<file path="src/rtl/memory_port_arbiter.sv">
// memory_port_arbiter: shares one external bus port between the instruction
// fetch port (read-only) and the data port (read/write). Data wins by default;
// a starvation counter forces an instruction grant after STARVE_LIMIT
// consecutive data grants taken while a fetch is waiting.
module memory_port_arbiter #(
    parameter int unsigned STARVE_LIMIT = 4
) (
    input  logic        clk,
    input  logic        reset,
    // Instruction port
    input  logic        i_req,
    input  logic [31:0] i_addr,
    output logic [31:0] i_rdata,
    output logic        i_busy,
    // Data port
    input  logic        d_req,
    input  logic        d_we,
    input  logic [31:0] d_addr,
    input  logic [31:0] d_wdata,
    input  logic [3:0]  d_be,
    output logic [31:0] d_rdata,
    output logic        d_busy,
    // System bus
    output logic        m_req,
    output logic        m_we,
    output logic [31:0] m_addr,
    output logic [31:0] m_wdata,
    output logic [3:0]  m_be,
    input  logic [31:0] m_rdata,
    input  logic        m_ack
);

    localparam int unsigned CntW = $clog2(STARVE_LIMIT + 1);
    localparam logic [CntW-1:0] LimitC = CntW'(STARVE_LIMIT);

    typedef enum logic [1:0] {
        StIdle,
        StGntI,
        StGntD
    } state_e;

    state_e          state_q, state_d;
    logic [CntW-1:0] starve_cnt_q, starve_cnt_d;

    // Next-state arbitration; the completing requester is never re-granted
    // directly, it goes back through IDLE.
    always_comb begin
        state_d = state_q;
        unique case (state_q)
            StIdle: begin
                if (d_req && (!i_req || (starve_cnt_q < LimitC))) begin
                    state_d = StGntD;
                end else if (i_req) begin
                    state_d = StGntI;
                end
            end
            StGntI: begin
                if (m_ack) state_d = d_req ? StGntD : StIdle;
            end
            StGntD: begin
                if (m_ack) state_d = i_req ? StGntI : StIdle;
            end
            default: state_d = StIdle;
        endcase
    end

    // Starvation counter: counts data-grant entries while a fetch waits,
    // cleared whenever the fetch port is granted.
    always_comb begin
        starve_cnt_d = starve_cnt_q;
        if ((state_d == StGntI) && (state_q != StGntI)) begin
            starve_cnt_d = '0;
        end else if ((state_d == StGntD) && (state_q != StGntD) && i_req &&
                     (starve_cnt_q != LimitC)) begin
            starve_cnt_d = starve_cnt_q + CntW'(1);
        end
    end

    // State registers with synchronous active-low reset.
    always_ff @(posedge clk) begin
        if (!reset) begin
            state_q      <= StIdle;
            starve_cnt_q <= '0;
        end else begin
            state_q      <= state_d;
            starve_cnt_q <= starve_cnt_d;
        end
    end

    // Bus field mux and requester stall/read-data outputs; m_req comes only
    // from the registered state so m_ack never reaches it combinationally.
    always_comb begin
        m_req   = 1'b0;
        m_we    = 1'b0;
        m_addr  = '0;
        m_wdata = '0;
        m_be    = '0;
        i_rdata = '0;
        d_rdata = '0;
        i_busy  = i_req;
        d_busy  = d_req;
        unique case (state_q)
            StGntI: begin
                m_req   = 1'b1;
                m_addr  = i_addr;
                m_be    = 4'hF;
                i_rdata = m_rdata;
                i_busy  = i_req & ~m_ack;
            end
            StGntD: begin
                m_req   = 1'b1;
                m_we    = d_we;
                m_addr  = d_addr;
                m_wdata = d_wdata;
                m_be    = d_be;
                d_rdata = m_rdata;
                d_busy  = d_req & ~m_ack;
            end
            default: ;
        endcase
    end

endmodule

</file>
<file path="config.mk">
export PLATFORM = ihp-sg13g2
export DESIGN_NAME = memory_port_arbiter
export DESIGN_NICKNAME = d
export VERILOG_FILES = /design/src/rtl/memory_port_arbiter.sv
export SDC_FILE = /design/constraint.sdc
export NUM_CORES = 1
export LEC_CHECK = 0
export BUFFER_PORTS_ARGS = -buffer_cell sg13g2_buf_2
export CELL_PAD_IN_SITES_DETAIL_PLACEMENT = 1
export CELL_PAD_IN_SITES_GLOBAL_PLACEMENT = 2
export CORE_ASPECT_RATIO = 1.4
export CORE_UTILIZATION = 10
export DETAILED_ROUTE_END_ITERATION = 12
export PLACE_DENSITY = 0.84
export SYNTH_ARGS = -nofsm -noshare
export SYNTH_HDL_FRONTEND = slang
export SYNTH_SLANG_ARGS = --single-unit
</file>
<file path="constraint.sdc">
create_clock -name clk -period 0.83 [get_ports clk]
set_input_delay 0.0415 -clock clk [delete_from_list [all_inputs] [get_ports clk]]
set_output_delay 0.0415 -clock clk [all_outputs]
set_load 0.03 [all_outputs]
</file>
<file path="ihp-sg13g2_excerpts/config.mk">
# Some lines of ihp-sg13g2/config.mk
# The design's config.mk overrides what is set with ?=.
export DONT_USE_CELLS += \
sg13g2_lgcp_1 \
sg13g2_sighold \
sg13g2_slgcp_1 \
sg13g2_dfrbp_2
export MIN_ROUTING_LAYER    ?= Metal2
export MAX_ROUTING_LAYER    ?= Metal5
</file>
<file path="ihp-sg13g2_excerpts/tech.lef">
# Some lines of ihp-sg13g2/lef/sg13g2_tech.lef
LAYER Metal2
  TYPE ROUTING ;
  DIRECTION VERTICAL ;
  PITCH 0.48 ;
  WIDTH 0.20 ;
END Metal2
LAYER Metal3
  TYPE ROUTING ;
  DIRECTION HORIZONTAL ;
  PITCH 0.42 ;
  WIDTH 0.20 ;
END Metal3
LAYER Metal4
  TYPE ROUTING ;
  DIRECTION VERTICAL ;
  PITCH 0.48 ;
  WIDTH 0.20 ;
END Metal4
LAYER Metal5
  TYPE ROUTING ;
  DIRECTION HORIZONTAL ;
  PITCH 0.42 ;
  WIDTH 0.20 ;
END Metal5
# Some lines of ihp-sg13g2/lef/sg13g2_stdcell.lef
SITE CoreSite
  CLASS CORE ;
  SIZE 0.48 BY 3.78 ;
END CoreSite
</file>
<file path="ihp-sg13g2_excerpts/setRC.tcl">
# Some lines of ihp-sg13g2/setRC.tcl
# Resistance in kohm and capacitance in pF, per um of wire. Final timing uses extracted values instead.
set_layer_rc -layer Metal2 -resistance 2.53519E-03 -capacitance 1.69121E-04
set_layer_rc -layer Metal3 -resistance 1.54329E-03 -capacitance 1.82832E-04
set_layer_rc -layer Metal4 -resistance 6.31424E-04 -capacitance 1.66454E-04
set_layer_rc -layer Metal5 -resistance 6.84051E-04 -capacitance 8.57431E-05
set_wire_rc -signal -resistance 2.07259E-03 -capacitance 1.73072E-04
set_wire_rc -clock -resistance 2.48603E-03 -capacitance 1.44812E-04
</file>
<file path="ihp-sg13g2_excerpts/cells.lib">
/* An excerpt, not the whole library; the values are those that the flow read. Cells: for some kinds
   of gate, the type with the most instances after synthesis of run 1. Some cells of the worst setup
   path after synthesis of run 1 are included. Some of that path's arcs have their delay table, with
   only the index points near the path's slews and loads. Everything else is left out. */
/* ihp-sg13g2/lib/sg13g2_stdcell_typ_1p20V_25C.lib */
library (sg13g2_stdcell_typ_1p20V_25C) {
  delay_model : table_lookup;
  capacitive_load_unit (1,pf);
  leakage_power_unit : "1pW";
  time_unit : "1ns";
  voltage_unit : "1V";
  nom_temperature : 25;
  nom_voltage : 1.2;
  operating_conditions (sg13g2_stdcell_typ_1p20V_25C) {
    process : 1;
    temperature : 25;
    voltage : 1.2;
  }
  lu_table_template (TIMING_DELAY_7x7ds1) {
    variable_1 : input_net_transition;
    variable_2 : total_output_net_capacitance;
  }
  cell (sg13g2_a21oi_1) {
    area : 9.072;
    pin (Y) {
      direction : "output";
      function : "!((A1*A2)+B1)";
      timing () {
        related_pin : "A2";
        timing_sense : negative_unate;
        timing_type : combinational;
        cell_rise (TIMING_DELAY_7x7ds1) {
          index_1 ("0.0186, 0.0966");
          index_2 ("0.0234, 0.039");
          values ( \
            "0.186451, 0.276798", \
            "0.219637, 0.310125" \
          );
        }
      }
    }
    pin (A1) {
      direction : "input";
      capacitance : 0.00301392;
    }
    pin (A2) {
      direction : "input";
      capacitance : 0.00304949;
    }
    pin (B1) {
      direction : "input";
      capacitance : 0.00287829;
    }
  }
  cell (sg13g2_a22oi_1) {
    area : 10.8486;
    cell_leakage_power : 138.865;
    pin (Y) {
      direction : "output";
      function : "!((A1*A2)+(B1*B2))";
    }
    pin (A1) {
      direction : "input";
      capacitance : 0.00310361;
    }
    pin (A2) {
      direction : "input";
      capacitance : 0.00309569;
    }
    pin (B1) {
      direction : "input";
      capacitance : 0.00303787;
    }
    pin (B2) {
      direction : "input";
      capacitance : 0.00301539;
    }
  }
  cell (sg13g2_and2_1) {
    area : 9.072;
    cell_leakage_power : 137.61;
    pin (X) {
      direction : "output";
      function : "(A*B)";
    }
    pin (A) {
      direction : "input";
      capacitance : 0.00254256;
    }
    pin (B) {
      direction : "input";
      capacitance : 0.00253612;
    }
  }
  cell (sg13g2_buf_2) {
    area : 9.072;
    cell_leakage_power : 181.545;
    pin (X) {
      direction : "output";
      function : "A";
      timing () {
        related_pin : "A";
        timing_sense : positive_unate;
        timing_type : combinational;
        cell_fall (TIMING_DELAY_7x7ds1) {
          index_1 ("0.0186, 0.0966");
          index_2 ("0.001, 0.0468, 0.078");
          values ( \
            "0.0610477, 0.122568, 0.157706", \
            "0.0973287, 0.160149, 0.195372" \
          );
        }
      }
    }
    pin (A) {
      direction : "input";
      capacitance : 0.00261926;
    }
  }
  cell (sg13g2_dfrbpq_1) {
    area : 48.9888;
    pin (Q) {
      direction : "output";
      function : "IQ";
      timing () {
        related_pin : "CLK";
        timing_sense : non_unate;
        timing_type : rising_edge;
        cell_fall (TIMING_DELAY_7x7ds1) {
          index_1 ("0.0186, 0.0966");
          index_2 ("0.001, 0.0234");
          values ( \
            "0.154285, 0.209118", \
            "0.191894, 0.246853" \
          );
        }
      }
    }
    pin (CLK) {
      direction : "input";
      capacitance : 0.00276968;
    }
    pin (D) {
      direction : "input";
      capacitance : 0.00141962;
    }
    pin (RESET_B) {
      direction : "input";
      capacitance : 0.00508666;
    }
    ff (IQ,IQN) {
      clear : "RESET_B'";
      clocked_on : "CLK";
      next_state : "D";
    }
  }
  cell (sg13g2_inv_1) {
    area : 5.4432;
    cell_leakage_power : 63.0032;
    pin (Y) {
      direction : "output";
      function : "!(A)";
    }
    pin (A) {
      direction : "input";
      capacitance : 0.00286745;
    }
  }
  cell (sg13g2_nor2b_1) {
    area : 9.072;
    pin (Y) {
      direction : "output";
      function : "!(A+!B_N)";
      timing () {
        related_pin : "B_N";
        timing_sense : positive_unate;
        timing_type : combinational;
        cell_fall (TIMING_DELAY_7x7ds1) {
          index_1 ("0.0186, 0.0966");
          index_2 ("0.001, 0.0234");
          values ( \
            "0.0589287, 0.112919", \
            "0.0923238, 0.147495" \
          );
        }
      }
    }
    pin (A) {
      direction : "input";
      capacitance : 0.00292348;
    }
    pin (B_N) {
      direction : "input";
      capacitance : 0.00226593;
    }
  }
}
</file>
# Word-level counts from Yosys, hierarchy flattened
# Index checks and enable logic that the tools add are counted.
# W data, S select, Z words.
[word_totals]
regBits = 5
input_bits = 138
output_inout_bits = 136
wordCells = 41
[classes]
addsub = 1
order_cmp = 1
eq_ne = 7
mux = 16
n_bitwise = 4
reduce_logical = 10
[op_table]
columns = ["op", "count"]
rows = [
  ["$mux W32", 3],
  ["$pmux W32 S2", 1],
  ["$mux W2", 5],
  ["$pmux W4 S2", 1],
  ["$pmux W2 S3", 1],
  ["$logic_and A1 B1 Y1", 5],
  ["$mux W1", 5],
  ["$eq A2 B1 Y1 const B", 2],
  ["$eq A2 B2 Y1 const B", 2],
  ["$reduce_or A2 Y1", 2],
  ["$add A3 B1 Y3 const B", 1],
  ["$lt A3 B3 Y1 const B", 1],
  ["$ne A3 B3 Y1 const B", 1],
  ["$and A1 B1 Y1", 2],
  ["$logic_not A2 Y1", 1],
  ["$ne A2 B1 Y1 const B", 1],
  ["$ne A2 B2 Y1 const B", 1],
  ["$not A1 Y1", 2],
  ["$logic_not A1 Y1", 1],
  ["$logic_or A1 B1 Y1", 1],
]

# Depth between registers and ports, before layout
# Gate-level depths: netlist of run 1.
[logic_depth]
ltp_word = 9
depth_mapped = 5
ltp_nobuf = 4

# Worst setup path before layout of run 1
# Ideal clock, no wire load.
[synth_timing]
path_kind = "register -> output"
from = "register state_q[1]"
to = "output port d_busy"
arrival_ns = 0.762
required_time_ns = 0.788
slack_ns = 0.026
stages_incl_launch_ff = 6
n_path_buf = 3
path_cell_list = "dfrbpq_1 -> nor2b_1 -> buf_2 -> buf_8 -> buf_8 -> a21oi_1"
[synth_via]
elab_chain_len = 2
[synth_lines]
columns = ["item", "line", "rtl"]
rows = [
  ["start, declared", "42", "state_e state_q, state_d;"],
  ["start signal, assigned", "82", "state_q <= StIdle;"],
  ["start signal, assigned", "85", "state_q <= state_d;"],
  ["$eq A2 B2 Y1", "102", "unique case (state_q)"],
  ["$mux W1", "102", ""],
  ["end, declared", "22", "output logic d_busy,"],
]
# No other way between the ends.

# Worst setup path in the final report of run 1
[layout_timing]
from = "register state_q[1]"
to = "output port m_wdata[4]"
[layout_via]
elab_chain_len = 2
[layout_lines]
columns = ["item", "line", "rtl"]
rows = [
  ["$eq A2 B2 Y1", "102", ""],
  ["$mux W32", "102", ""],
  ["end, declared", "27", "output logic [31:0] m_wdata,"],
]
# No other way between the ends.

# The excerpt's cells in the synthesized netlist of run 1
[synth_cell_usage]
columns = ["cell", "count", "area_um2"]
rows = [
  ["and2_1", 97, 880.0],
  ["inv_1", 37, 201.4],
  ["a22oi_1", 32, 347.2],
  ["buf_2", 12, 108.9],
  ["a21oi_1", 6, 54.4],
  ["dfrbpq_1", 5, 244.9],
  ["nor2b_1", 5, 45.4],
  ["other types (15)", 31, 440.9],
  ["all cells", 225, 2323.0],
]

# Worst setup path after synthesis of run 1, arc by arc
# Ideal clock, no wire load.
[synth_path_start]
path_kind = "register -> output"
launch_clk_at_ns = 0.0000
[synth_arcs]
columns = ["cell", "pins", "edge_in_out", "input_slew_ns", "load_cap_pF", "cell_delay_ns", "t_out_ns"]
rows = [
  ["dfrbpq_1", "CLK->Q", "rise->fall", 0.0000, 0.0190, 0.1893, 0.1893],
  ["nor2b_1", "B_N->Y", "fall->fall", 0.0660, 0.0026, 0.0831, 0.2723],
  ["buf_2", "A->X", "fall->fall", 0.0245, 0.0162, 0.0842, 0.3565],
  ["buf_8", "A->X", "fall->fall", 0.0378, 0.0677, 0.0958, 0.4523],
  ["buf_8", "A->X", "fall->fall", 0.0410, 0.0254, 0.0824, 0.5346],
  ["a21oi_1", "A2->Y", "fall->rise", 0.0258, 0.0300, 0.2277, 0.7624],
]
[synth_path_end]
arrival_ns = 0.7624
required_time_ns = 0.7885
slack_ns = 0.0262

==> results of run 1 <==
-- cell type report --
cell class / count / area [sq um]
Clock buffer: 3 / 70.76
Clock inverter: 1 / 5.443
Fill cell: 1664 / 15110
Inverter: 37 / 206.8
Multi-Input combinational cell: 162 / 1633
Sequential cell: 5 / 248.6
Tie cell: 5 / 36.29
Timing Repair Buffer: 317 / 5460
-- per-layer routing --
metal   routed length [um]  up-vias  global-route usage (%)
Metal1                   -     1318                       -
Metal2               10150     1203                   16.99
Metal3                7568       28                   9.074
Metal4                 185        0                  0.1677
Metal5                   0        -                       0
-- synth_stat cells --
master / instances
sg13g2_dfrbpq_1: 5
sg13g2_a21o_1: 5
sg13g2_nor2_1: 4
sg13g2_and2_1: 97
sg13g2_tiehi: 1
sg13g2_or2_1: 2
sg13g2_nand2_1: 1
sg13g2_nand2b_1: 2
sg13g2_inv_1: 37
sg13g2_o21ai_1: 1
sg13g2_a21oi_1: 6
sg13g2_nand3b_1: 1
sg13g2_mux2_1: 1
sg13g2_a22oi_1: 32
sg13g2_xnor2_1: 1
sg13g2_buf_8: 8
sg13g2_a221oi_1: 1
sg13g2_nand3_1: 1
sg13g2_nor2b_1: 5
sg13g2_nor3_1: 1
sg13g2_buf_2: 12
sg13g2_nor4_2: 1
-- what timing repair did --
action,in CTS,in global routing
setup buffers,3,2
pin swaps,81,25
gates resized for setup,298,41
setup endpoints to repair,140,141
-- tightest hold or removal path, stage by stage --
cell and delay (ps):
sg13g2_buf_2 70, sg13g2_nand2_1 40, sg13g2_nor2_1 30
-- cells by family after synthesis --
kind of cell	after synthesis	synth area share [%]
other	1	0.3124
flip-flops	5	10.54
AND/OR/NAND/NOR	115	45.22
AO/OA/AOI/OAI	45	21.04
XOR/XNOR	1	0.6248
buffers and inverters	57	21.48
multiplexers	1	0.7810
-- per-stage QoR --
| stage | utilization, % | cell area [sq um] |
|---|---|---|
| after floorplan | - | 2353 |
| after global placement | 22.14 | 5040 |
| after detailed placement | 22.14 | 5040 |
| after CTS | 32.49 | 7397 |
| after global routing | 33.64 | 7660 |
| final | 33.64 | 7660 |
-- path summary, 6_finish.rpt --
kind,to,slack (ps),start
setup / recovery,m_wdata[4],-140,state_q[1]$_SDFF_PN0_
hold / removal,state_q[1]$_SDFF_PN0_,90,reset
setup reg to reg,starve_cnt_q[0]$_SDFFE_PP0P_,-120,state_q[1]$_SDFF_PN0_
hold reg to reg,starve_cnt_q[2]$_SDFFE_PP0P_,340,starve_cnt_q[1]$_SDFFE_PP0P_
-- power by group through the flow --
stage,clock [mW],combinational [mW],sequential (mW)
4_1_cts,0.365,2.20,0.347
3_5_place_dp,0,1.46,0.348
6_report,0.358,2.33,0.348
5_1_grt,0.385,2.43,0.349
3_3_place_gp,0,1.45,0.347
2_1_floorplan,0,0.788,0.348
-- registers in the layout (all words and copies together) (netlist names) --
signal / cells
starve_cnt_q: 3
state_q: 2
==> impl_results.rst, run 1 <==
.. list-table::
   :header-rows: 1

   * - Metric
     - Value
   * - Die area
     - about 0.035 sq mm
   * - Period utilization
     - 116.9%
   * - Row count
     - 47
   * - PD cells
     - 395.7 mW/mm^2
   * - Share of the synthesized area in the top cell type
     - 37.88%
   * - Root Driver
     - sg13g2_buf_8
   * - Setup Skew
     - roughly 1.9 ps
   * - Share of cells above drive strength 1
     - 64.15%
   * - DR WL/cell
     - between 30 and 40 um
   * - Diodes inserted
     - 0
   * - Initial cell density of the core
     - 10.21%
   * - Crit path buf inv count
     - 4
   * - H-tree lvl count
     - 1
   * - Die span in y
     - 215.4 um
   * - Setup Crit Path Kind
     - reg2out
   * - Maximum fanout encountered on the critical timing path
     - 8
   * - Synthesized instance count
     - ~230
   * - Hold-fix buffers, CTS
     - 0
   * - Maximum clock frequency
     - 1.031 GHz
   * - NetSw
     - 1.067 mW
   * - Number of placed cells counting well taps
     - 522
   * - Vias per Instance
     - ~4.8
   * - Final wirelength
     - 17910 um
   * - FF-to-FF path depth
     - 6
   * - Number of distinct library cells after synthesis
     - 22
   * - Layout-stage area growth over the synthesis result
     - 229.6%
   * - Number of standard cells in the final layout excluding fillers
     - 530
   * - Critical Path Start Type
     - register
   * - Path type of the worst min-delay path
     - in2reg
   * - Initial antenna violation count
     - 0
   * - Max incr delay on CP
     - between 150 and 200 ps
   * - Number of max-fanout violations in the final report
     - 0
   * - Number of synthesis warnings
     - 1
   * - Global route total overflow
     - 0
   * - Worst Setup Slack, final
     - -140.3 ps
   * - Clock sinks
     - 5
   * - GPL Wtd Cong
     - 0.6279
   * - Fin. max-slew vios
     - 0
   * - Die outline width
     - about 160 um
   * - Crit. End Element
     - output pin
   * - DRC violations left
     - 0
   * - Count of max-cap constraint violations
     - 0
   * - Synthesized area divided by synthesized cell count
     - between 10 and 15 sq um
   * - Critical-path cell with the highest stage delay
     - sg13g2_dfrbpq_2
   * - Final-report setup violation count
     - 138
   * - Critical Path AT
     - 930 ps
   * - Total via count after detailed routing
     - 2549
   * - Proportion of power drawn by the clock network
     - 11.8%
   * - Commonest cells after routing, fill and taps aside
     - 151 x sg13g2_buf_8, 142 x sg13g2_buf_2, 83 x sg13g2_and2_1
   * - Sequential Power Share
     - 11.5%
   * - Sequential area share after synthesis
     - 10.54%
   * - Lkg Pwr
     - 1021 nW
   * - Result of the run
     - finished, violations left
   * - Proportion of total power due to net switching
     - 35.21%
   * - Cell occurring most often along the worst timing path
     - sg13g2_buf_8
   * - Levels on crit path
     - 6
   * - Unrepaired setup endpoints after global routing
     - true
   * - Cell chain of the critical path
     - nor2b_2, buf_8, buf_8, buf_8, and2_2, buf_8
   * - Buffers on Ports
     - 273
   * - Hold-critical path depth
     - 3
   * - Final hold violations
     - 0
   * - TritonCTS buffer count
     - 3
   * - Peak supply drop
     - 0.006128 V
   * - Largest delay contributor family on the critical path
     - buffers and inverters
   * - Clock slew at the register clock pins of the worst setup and hold paths
     - 20 ps
   * - Post-DP HPWL
     - between 10000 and 15000 um
   * - First-iteration detailed-routing DRC count
     - ~110
   * - Commonest non-fill, non-tap cell in the layout
     - sg13g2_buf_8
   * - Vias in the first global route
     - 2706
   * - Violated checks
     - setup timing
   * - First-pass GRT wire length
     - 24010 um
   * - Data required time at the worst endpoint
     - between 700 and 800 ps
   * - Library cell occupying the most area in the post-synthesis netlist
     - sg13g2_and2_1
   * - Detailed-router iteration count before antenna repair
     - 4
   * - Worst-Margin Slew
     - 190.9 ps
   * - Logic pwr share
     - 76.7%
   * - Total internal power
     - just under 2 mW
   * - Floorplan Core Area
     - 0.02277 sq mm
   * - Worst rel slew slack
     - 92.39%
   * - Ranking of synthesized cells by area
     - sg13g2_and2_1 38%, sg13g2_a22oi_1 15%, sg13g2_dfrbpq_1 11%
   * - Worst slack, placed
     - -114.5 ps
   * - Net count of the finished layout
     - 669
   * - TritonCTS clock tree
     - built
   * - Maximum number of pins on one net before global-route repair
     - 9
   * - Post-synth design cell area
     - 0.002324 sq mm
   * - Global routing usage summed across all routing layers
     - 6.343%
   * - Maximum clock path buffer count
     - 2
   * - Minimum clock period
     - 970.3 ps
   * - Remaining antenna violation count after routing
     - 0
   * - Clock latency on the worst-skew pair
     - 120 ps
   * - Total Neg Setup Slack
     - -13070 ps
   * - Post-route total power
     - 3.032 mW
   * - Top-level I/O count
     - 274
   * - Worst hold slack
     - 90.28 ps
   * - Register bit total from synthesis
     - 5
   * - Number of tapcells
     - 0
Power figures use the tool's default switching activity.
==> inputs of run 2 (changes only) <==
==> constraint.sdc (replaced) <==
create_clock -name clk -period 0.83 [get_ports clk]
set_input_delay 0.083 -clock clk [delete_from_list [all_inputs] [get_ports clk]]
set_output_delay 0.083 -clock clk [all_outputs]
set_load 0.03 [all_outputs]
==> impl_results.rst, run 2 (synthesis results as in run 1) <==
.. list-table::
   :header-rows: 1

   * - Metric
     - Value
   * - NetSw
     - 1.089 mW
   * - Net count of the finished layout
     - roughly 670
   * - Maximum number of pins on one net before global-route repair
     - 9
   * - Minimum clock period
     - 1043 ps
   * - Number of standard cells in the final layout excluding fillers
     - 532
   * - Count of max-cap constraint violations
     - 0
   * - Crit. End Element
     - output pin
   * - Number of flip-flops in the largest register
     - 3
   * - FF+latch area
     - roughly 250 sq um
   * - First-iteration detailed-routing DRC count
     - 120
   * - Number of tapcells
     - 0
   * - Final wirelength
     - 18410 um
   * - Capture instance of the worst register-to-register path
     - starve_cnt_q[0]$_SDFFE_PP0P_
   * - Unrepaired setup endpoints after global routing
     - true
   * - Total internal power
     - 2.057 mW
   * - Worst slack, placed
     - -162.1 ps
   * - Fin. max-slew vios
     - 0
   * - GPL Wtd Cong
     - 0.6325
   * - First-pass GRT wire length
     - ~24000 um
   * - Lkg Pwr
     - 1019 nW
   * - Detailed-router iteration count before antenna repair
     - 4
   * - Hold path startpoint
     - reset
   * - Initial antenna violation count
     - 0
   * - Setup Crit Path Kind
     - reg2out
   * - Maximum clock path buffer count
     - 2
   * - Period utilization
     - 125.7%
   * - Post-DP HPWL
     - 14210 um
   * - DRC violations left
     - 0
   * - Worst rel slew slack
     - 92.95%
   * - Crit path buf inv count
     - 5
   * - DR WL Metal4
     - 236 um
   * - Remaining antenna violation count after routing
     - 0
   * - Number of placed cells counting well taps
     - 526
   * - Proportion of total power due to net switching
     - 34.61%
   * - Worst Setup Slack, final
     - -213.1 ps
   * - Die outline width
     - 163.8 um
   * - H-tree lvl count
     - 1
   * - Commonest non-fill, non-tap cell in the layout
     - sg13g2_buf_8
   * - Start of the worst register-to-register path
     - state_q[1]$_SDFF_PN0_
   * - TritonCTS buffer count
     - 3
   * - DR WL/cell
     - 34.60 um
   * - Largest register by flop count
     - starve_cnt_q
   * - Total via count after detailed routing
     - around 2600
   * - Maximum fanout encountered on the critical timing path
     - 8
   * - Initial cell density of the core
     - 10.21%
   * - Path type of the worst min-delay path
     - in2reg
   * - Result of the run
     - finished, violations left
   * - Critical-path cell with the highest stage delay
     - sg13g2_dfrbpq_2
   * - Share of cells above drive strength 1
     - about two thirds
   * - Worst hold slack
     - 140.1 ps
   * - Number of max-fanout violations in the final report
     - 0
   * - Final hold violations
     - 0
   * - End point of the worst hold path
     - state_q[1]$_SDFF_PN0_
   * - Buffers on Ports
     - 273
   * - Critical Path Start Type
     - register
   * - Max Used Layer
     - Metal4
   * - Sequential Power Share
     - 11.1%
   * - Metal2 layer wirelength in the final routing
     - 11090 um
   * - FF-to-FF path depth
     - 6
   * - Fillcell total
     - 1622
   * - PD cells
     - 395.9 mW/mm^2
   * - Hold-fix buffers, CTS
     - 0
   * - Largest delay contributor family on the critical path
     - buffers and inverters
   * - Layout-stage area growth over the synthesis result
     - 242.1%
   * - Maximum clock frequency
     - 0.9587 GHz
   * - Top-level I/O count
     - between 200 and 300
   * - Clock sinks
     - 5
   * - Commonest cells after routing, fill and taps aside
     - 161 x sg13g2_buf_8, 140 x sg13g2_buf_2, 69 x sg13g2_and2_1
   * - TritonCTS clock tree
     - built
   * - Worst-Margin Slew
     - 176.7 ps
   * - Global route total overflow
     - 0
   * - Clock latency on the worst-skew pair
     - approximately 120 ps
   * - Die area
     - 0.03529 sq mm
   * - Sum of Metal3 wire segment lengths after detailed routing
     - 7084 um
   * - Diodes inserted
     - 0
   * - Setup Skew
     - roughly 0.17 ps
   * - Row count
     - 47
   * - Cell chain of the critical path
     - nor2b_2, buf_8, buf_16, buf_16, a22oi_1, inv_1, buf_8
   * - Peak supply drop
     - 0.006949 V
   * - Reg2reg setup slack
     - -80 ps
   * - Vias in the first global route
     - 2602
   * - Hold-critical path depth
     - 3
   * - Root Driver
     - sg13g2_buf_8
   * - Data required time at the worst endpoint
     - 750 ps
   * - Final-report setup violation count
     - 140
   * - Max incr delay on CP
     - 190 ps
   * - Clock slew at the register clock pins of the worst setup and hold paths
     - about 20 ps
   * - Critical Path AT
     - 960 ps
   * - Die span in y
     - 215.4 um
   * - Logic pwr share
     - 77.7%
   * - Floorplan Core Area
     - 0.02277 sq mm
   * - Vias per Instance
     - 4.797
   * - Global routing usage summed across all routing layers
     - under 10%
   * - Multi-input logic area
     - 0.001653 sq mm
   * - Biggest registers after layout
     - starve_cnt_q: 3 flops, state_q: 2 flops
   * - Proportion of power drawn by the clock network
     - 11.2%
   * - Violated checks
     - setup timing
-- run 2: layer usage --
layer	up-vias	track usage (%)
Metal5	-	0
Metal4	0	0.1677
Metal3	26	8.632
Metal2	1197	18.39
Metal1	1329	-
-- run 2: worst register-to-register path, stage delays in order (launching register included) --
cell and delay [ps]:
sg13g2_dfrbpq_2 190, sg13g2_buf_1 70, sg13g2_nand3b_1 130, sg13g2_buf_1 100, sg13g2_nor3_2 80, sg13g2_mux2_1 170, sg13g2_nor2_1 50
-- run 2: worst max path at each step --
stage / from / end / cells after the start
6_report: state_q[1]$_SDFF_PN0_ / m_addr[11] / 7
5_1_grt: state_q[0]$_SDFF_PN0_ / m_addr[11] / 6
4_1_cts: state_q[0]$_SDFF_PN0_ / m_addr[2] / 6
3_5_place_dp: state_q[0]$_SDFF_PN0_ / m_addr[2] / 6
3_3_place_gp: state_q[0]$_SDFF_PN0_ / m_addr[23] / 6
2_1_floorplan: state_q[1]$_SDFF_PN0_ / m_be[0] / 5
-- run 2: final cells by class --
cell class	instances	area share [%]
repair buffers	319	72.04
multi-input cells	162	20.79
flip-flops and latches	5	3.126
inverters	37	2.624
clock buffers	3	0.8900
tie cells	5	0.4564
clock inverters	1	0.06846
-- run 2: stage by stage --
step	instance area, sq um	utilization [%]	power, mW	setup TNS (ps)
floorplan	2359	-	1.138	-43.01
global placement	5213	22.89	1.869	-10400
detailed placement	5213	22.89	1.880	-12910
CTS	7702	33.83	3.026	-22660
global route	7951	34.92	3.255	-28930
finish	7951	34.92	3.148	-21040
-- run 2: power groups by stage --
stage,Sequential [mW],Combinational [mW],Clock [mW]
after floorplan,0.348,0.789,0
after global placement,0.347,1.52,0
after detailed placement,0.347,1.53,0
after CTS,0.348,2.32,0.357
after global routing,0.349,2.54,0.364
final,0.348,2.45,0.353
-- run 2: repair_timing --
action | in CTS | in global routing
setup buffers | 2 | 1
pin swaps | 110 | 23
gates cloned | 0 | 0
setup endpoints to repair | 140 | 140
resized for setup | 308 | 47
==> inputs of run 3 (changes only) <==
- BUFFER_PORTS_ARGS: -buffer_cell sg13g2_buf_2 -> -buffer_cell sg13g2_buf_4
==> impl_results.rst, run 3 (synthesis results as in run 1) <==
.. list-table::
   :header-rows: 1

   * - Metric
     - Value
   * - Proportion of power drawn by the clock network
     - 10.2%
   * - Vias in the first global route
     - 2769
   * - Critical Path AT
     - ~970 ps
   * - First-pass GRT wire length
     - 26000 um
   * - Die outline width
     - 163.8 um
   * - FF+latch area
     - between 200 and 250 sq um
   * - Crit. End Element
     - output pin
   * - Violated checks
     - setup timing
   * - Setup Crit Path Kind
     - reg2out
   * - Peak supply drop
     - ~0.0052 V
   * - Sequential Power Share
     - 10.2%
   * - TritonCTS buffer count
     - 3
   * - Die span in y
     - 215.4 um
   * - Lkg Pwr
     - 974.9 nW
   * - Logic pwr share
     - 79.7%
   * - DRC violations left
     - 0
   * - Final wirelength
     - 19190 um
   * - Diodes inserted
     - 0
   * - Path type of the worst min-delay path
     - in2reg
   * - Commonest cells after routing, fill and taps aside
     - 163 x sg13g2_buf_8, 137 x sg13g2_buf_4, 75 x sg13g2_and2_1
   * - Total internal power
     - about 2.3 mW
   * - Fillcell total
     - about 1600
   * - Result of the run
     - finished, violations left
   * - H-tree lvl count
     - 1
   * - TritonCTS clock tree
     - built
   * - Buffers on Ports
     - 273
   * - Number of max-fanout violations in the final report
     - 0
   * - Floorplan Core Area
     - 0.02277 sq mm
   * - Max incr delay on CP
     - 180 ps
   * - Data required time at the worst endpoint
     - 750 ps
   * - Die area
     - 0.03529 sq mm
   * - Proportion of total power due to net switching
     - 32.57%
   * - Fin. max-slew vios
     - 0
   * - Detailed-router iteration count before antenna repair
     - 4
   * - Initial cell density of the core
     - about a tenth
   * - GRT Metal3 Usage
     - between 9 and 10%
   * - Worst rel slew slack
     - 91.79%
   * - Final hold violations
     - 0
   * - Number of flip-flops in the largest register
     - 3
   * - Maximum clock path buffer count
     - 2
   * - Global route total overflow
     - 0
   * - First-iteration detailed-routing DRC count
     - 95
   * - Number of tapcells
     - 0
   * - Largest register by flop count
     - starve_cnt_q
   * - Peak-usage layer in the global routing report
     - Metal2
   * - Critical-path cell with the highest stage delay
     - sg13g2_dfrbpq_2
   * - Post-DP HPWL
     - 16050 um
   * - PD cells
     - 377.6 mW/mm^2
   * - NetSw
     - about 1.1 mW
   * - Final-report setup violation count
     - 140
   * - Biggest registers after layout
     - starve_cnt_q: 3 flops, state_q: 2 flops
   * - Count of max-cap constraint violations
     - 0
   * - Utilization after layout
     - 39.79%
   * - Top-level I/O count
     - 274
   * - Unrepaired setup endpoints after global routing
     - true
   * - Cell chain of the critical path
     - nor2b_2, buf_8, buf_16, buf_16, a22oi_1, inv_1, buf_8
   * - Critical Path Start Type
     - register
   * - Worst-Margin Slew
     - around 210 ps
   * - Total Neg Setup Slack
     - -22460 ps
   * - Total placed instance area
     - 0.006617 sq mm
   * - Clock sinks
     - 5
   * - Clock slew at the register clock pins of the worst setup and hold paths
     - 20 ps
   * - Row count
     - 47
   * - GRT Metal4 Usage
     - 0%
   * - Final standard cell area without fillers
     - 0.009059 sq mm
   * - Vias per Instance
     - 4.780
   * - Post-route total power
     - 3.421 mW
   * - Initial antenna violation count
     - 0
   * - Maximum number of pins on one net before global-route repair
     - 9
   * - Worst Setup Slack, final
     - -223.4 ps
   * - Net count of the finished layout
     - around 690
   * - Hold-fix buffers, CTS
     - 0
   * - Layout-stage area growth over the synthesis result
     - 289.8%
   * - Commonest non-fill, non-tap cell in the layout
     - sg13g2_buf_8
   * - Remaining antenna violation count after routing
     - 0
   * - GPL Wtd Cong
     - ~0.62
   * - Metal2 usage
     - 19.43%
   * - Global routing usage summed across all routing layers
     - 6.891%
   * - Maximum fanout encountered on the critical timing path
     - 8
   * - Share of cells above drive strength 1
     - 66.30%
   * - Setup Skew
     - 0.08443 ps
   * - Maximum clock frequency
     - 0.9494 GHz
   * - Clock latency on the worst-skew pair
     - roughly 120 ps
   * - Multi-input logic area
     - 0.001662 sq mm
   * - DR WL/cell
     - 35.14 um
   * - Total via count after detailed routing
     - around 2600
   * - Period utilization
     - 126.9%
   * - Minimum clock period
     - 1053 ps
   * - Root Driver
     - sg13g2_buf_8
[run 3: metrics by stage]
step	worst slack, ps	hold slack [ps]	std cells
after floorplan	-14.20	165.0	229
after global placement	-118.2	246.9	528
after detailed placement	-157.0	246.7	528
after CTS	-194.4	121.6	537
after global routing	-281.6	131.1	546
final	-223.4	121.8	546
[run 3: final timing paths]
check | start | end | slack, ps | cells past startpoint
max reg2reg | state_q[1]$_SDFF_PN0_ | starve_cnt_q[2]$_SDFFE_PP0P_ | -220 | 6
min reg2reg | starve_cnt_q[1]$_SDFFE_PP0P_ | starve_cnt_q[1]$_SDFFE_PP0P_ | 360 | 2
min | reset | state_q[1]$_SDFF_PN0_ | 120 | 3
max | state_q[1]$_SDFF_PN0_ | m_addr[1] | -220 | 7
[run 3: what timing repair did]
item	CTS	global route
setup buffers	6	12
endpoints found under the setup margin	140	140
pin swaps	114	32
resized for setup	187	60
[run 3: cell type report]
| class | instances | share of cell area [%] |
|---|---|---|
| clock inverter | 1 | 0.06008 |
| sequential | 5 | 2.744 |
| tie | 5 | 0.4006 |
| clock buffer | 3 | 0.7811 |
| multi-input combinational | 162 | 18.35 |
| inverter | 37 | 2.243 |
| timing repair buffer | 333 | 75.43 |
[run 3: power groups by stage]
stage	registers (mW)	clock network, mW	logic (mW)
after floorplan	0.348	0	0.789
after global placement	0.347	0	1.81
after detailed placement	0.347	0	1.84
after CTS	0.348	0.356	2.48
after global routing	0.348	0.369	2.83
final	0.347	0.349	2.72
[run 3: critical path, delay by kind of cell (launching register included)]
kind,cells,cell delay (ps)
AOI/OAI and AO/OA,1,80
DFF,1,180
and+or+nand+nor,1,140
buffers and inverters,5,440
[run 3: layer usage]
| metal | routed length (um) | vias up |
|---|---|---|
| Metal3 | 7486 | 30 |
| Metal1 | - | 1360 |
| Metal5 | 0 | - |
| Metal4 | 218 | 0 |
| Metal2 | 11480 | 1220 |
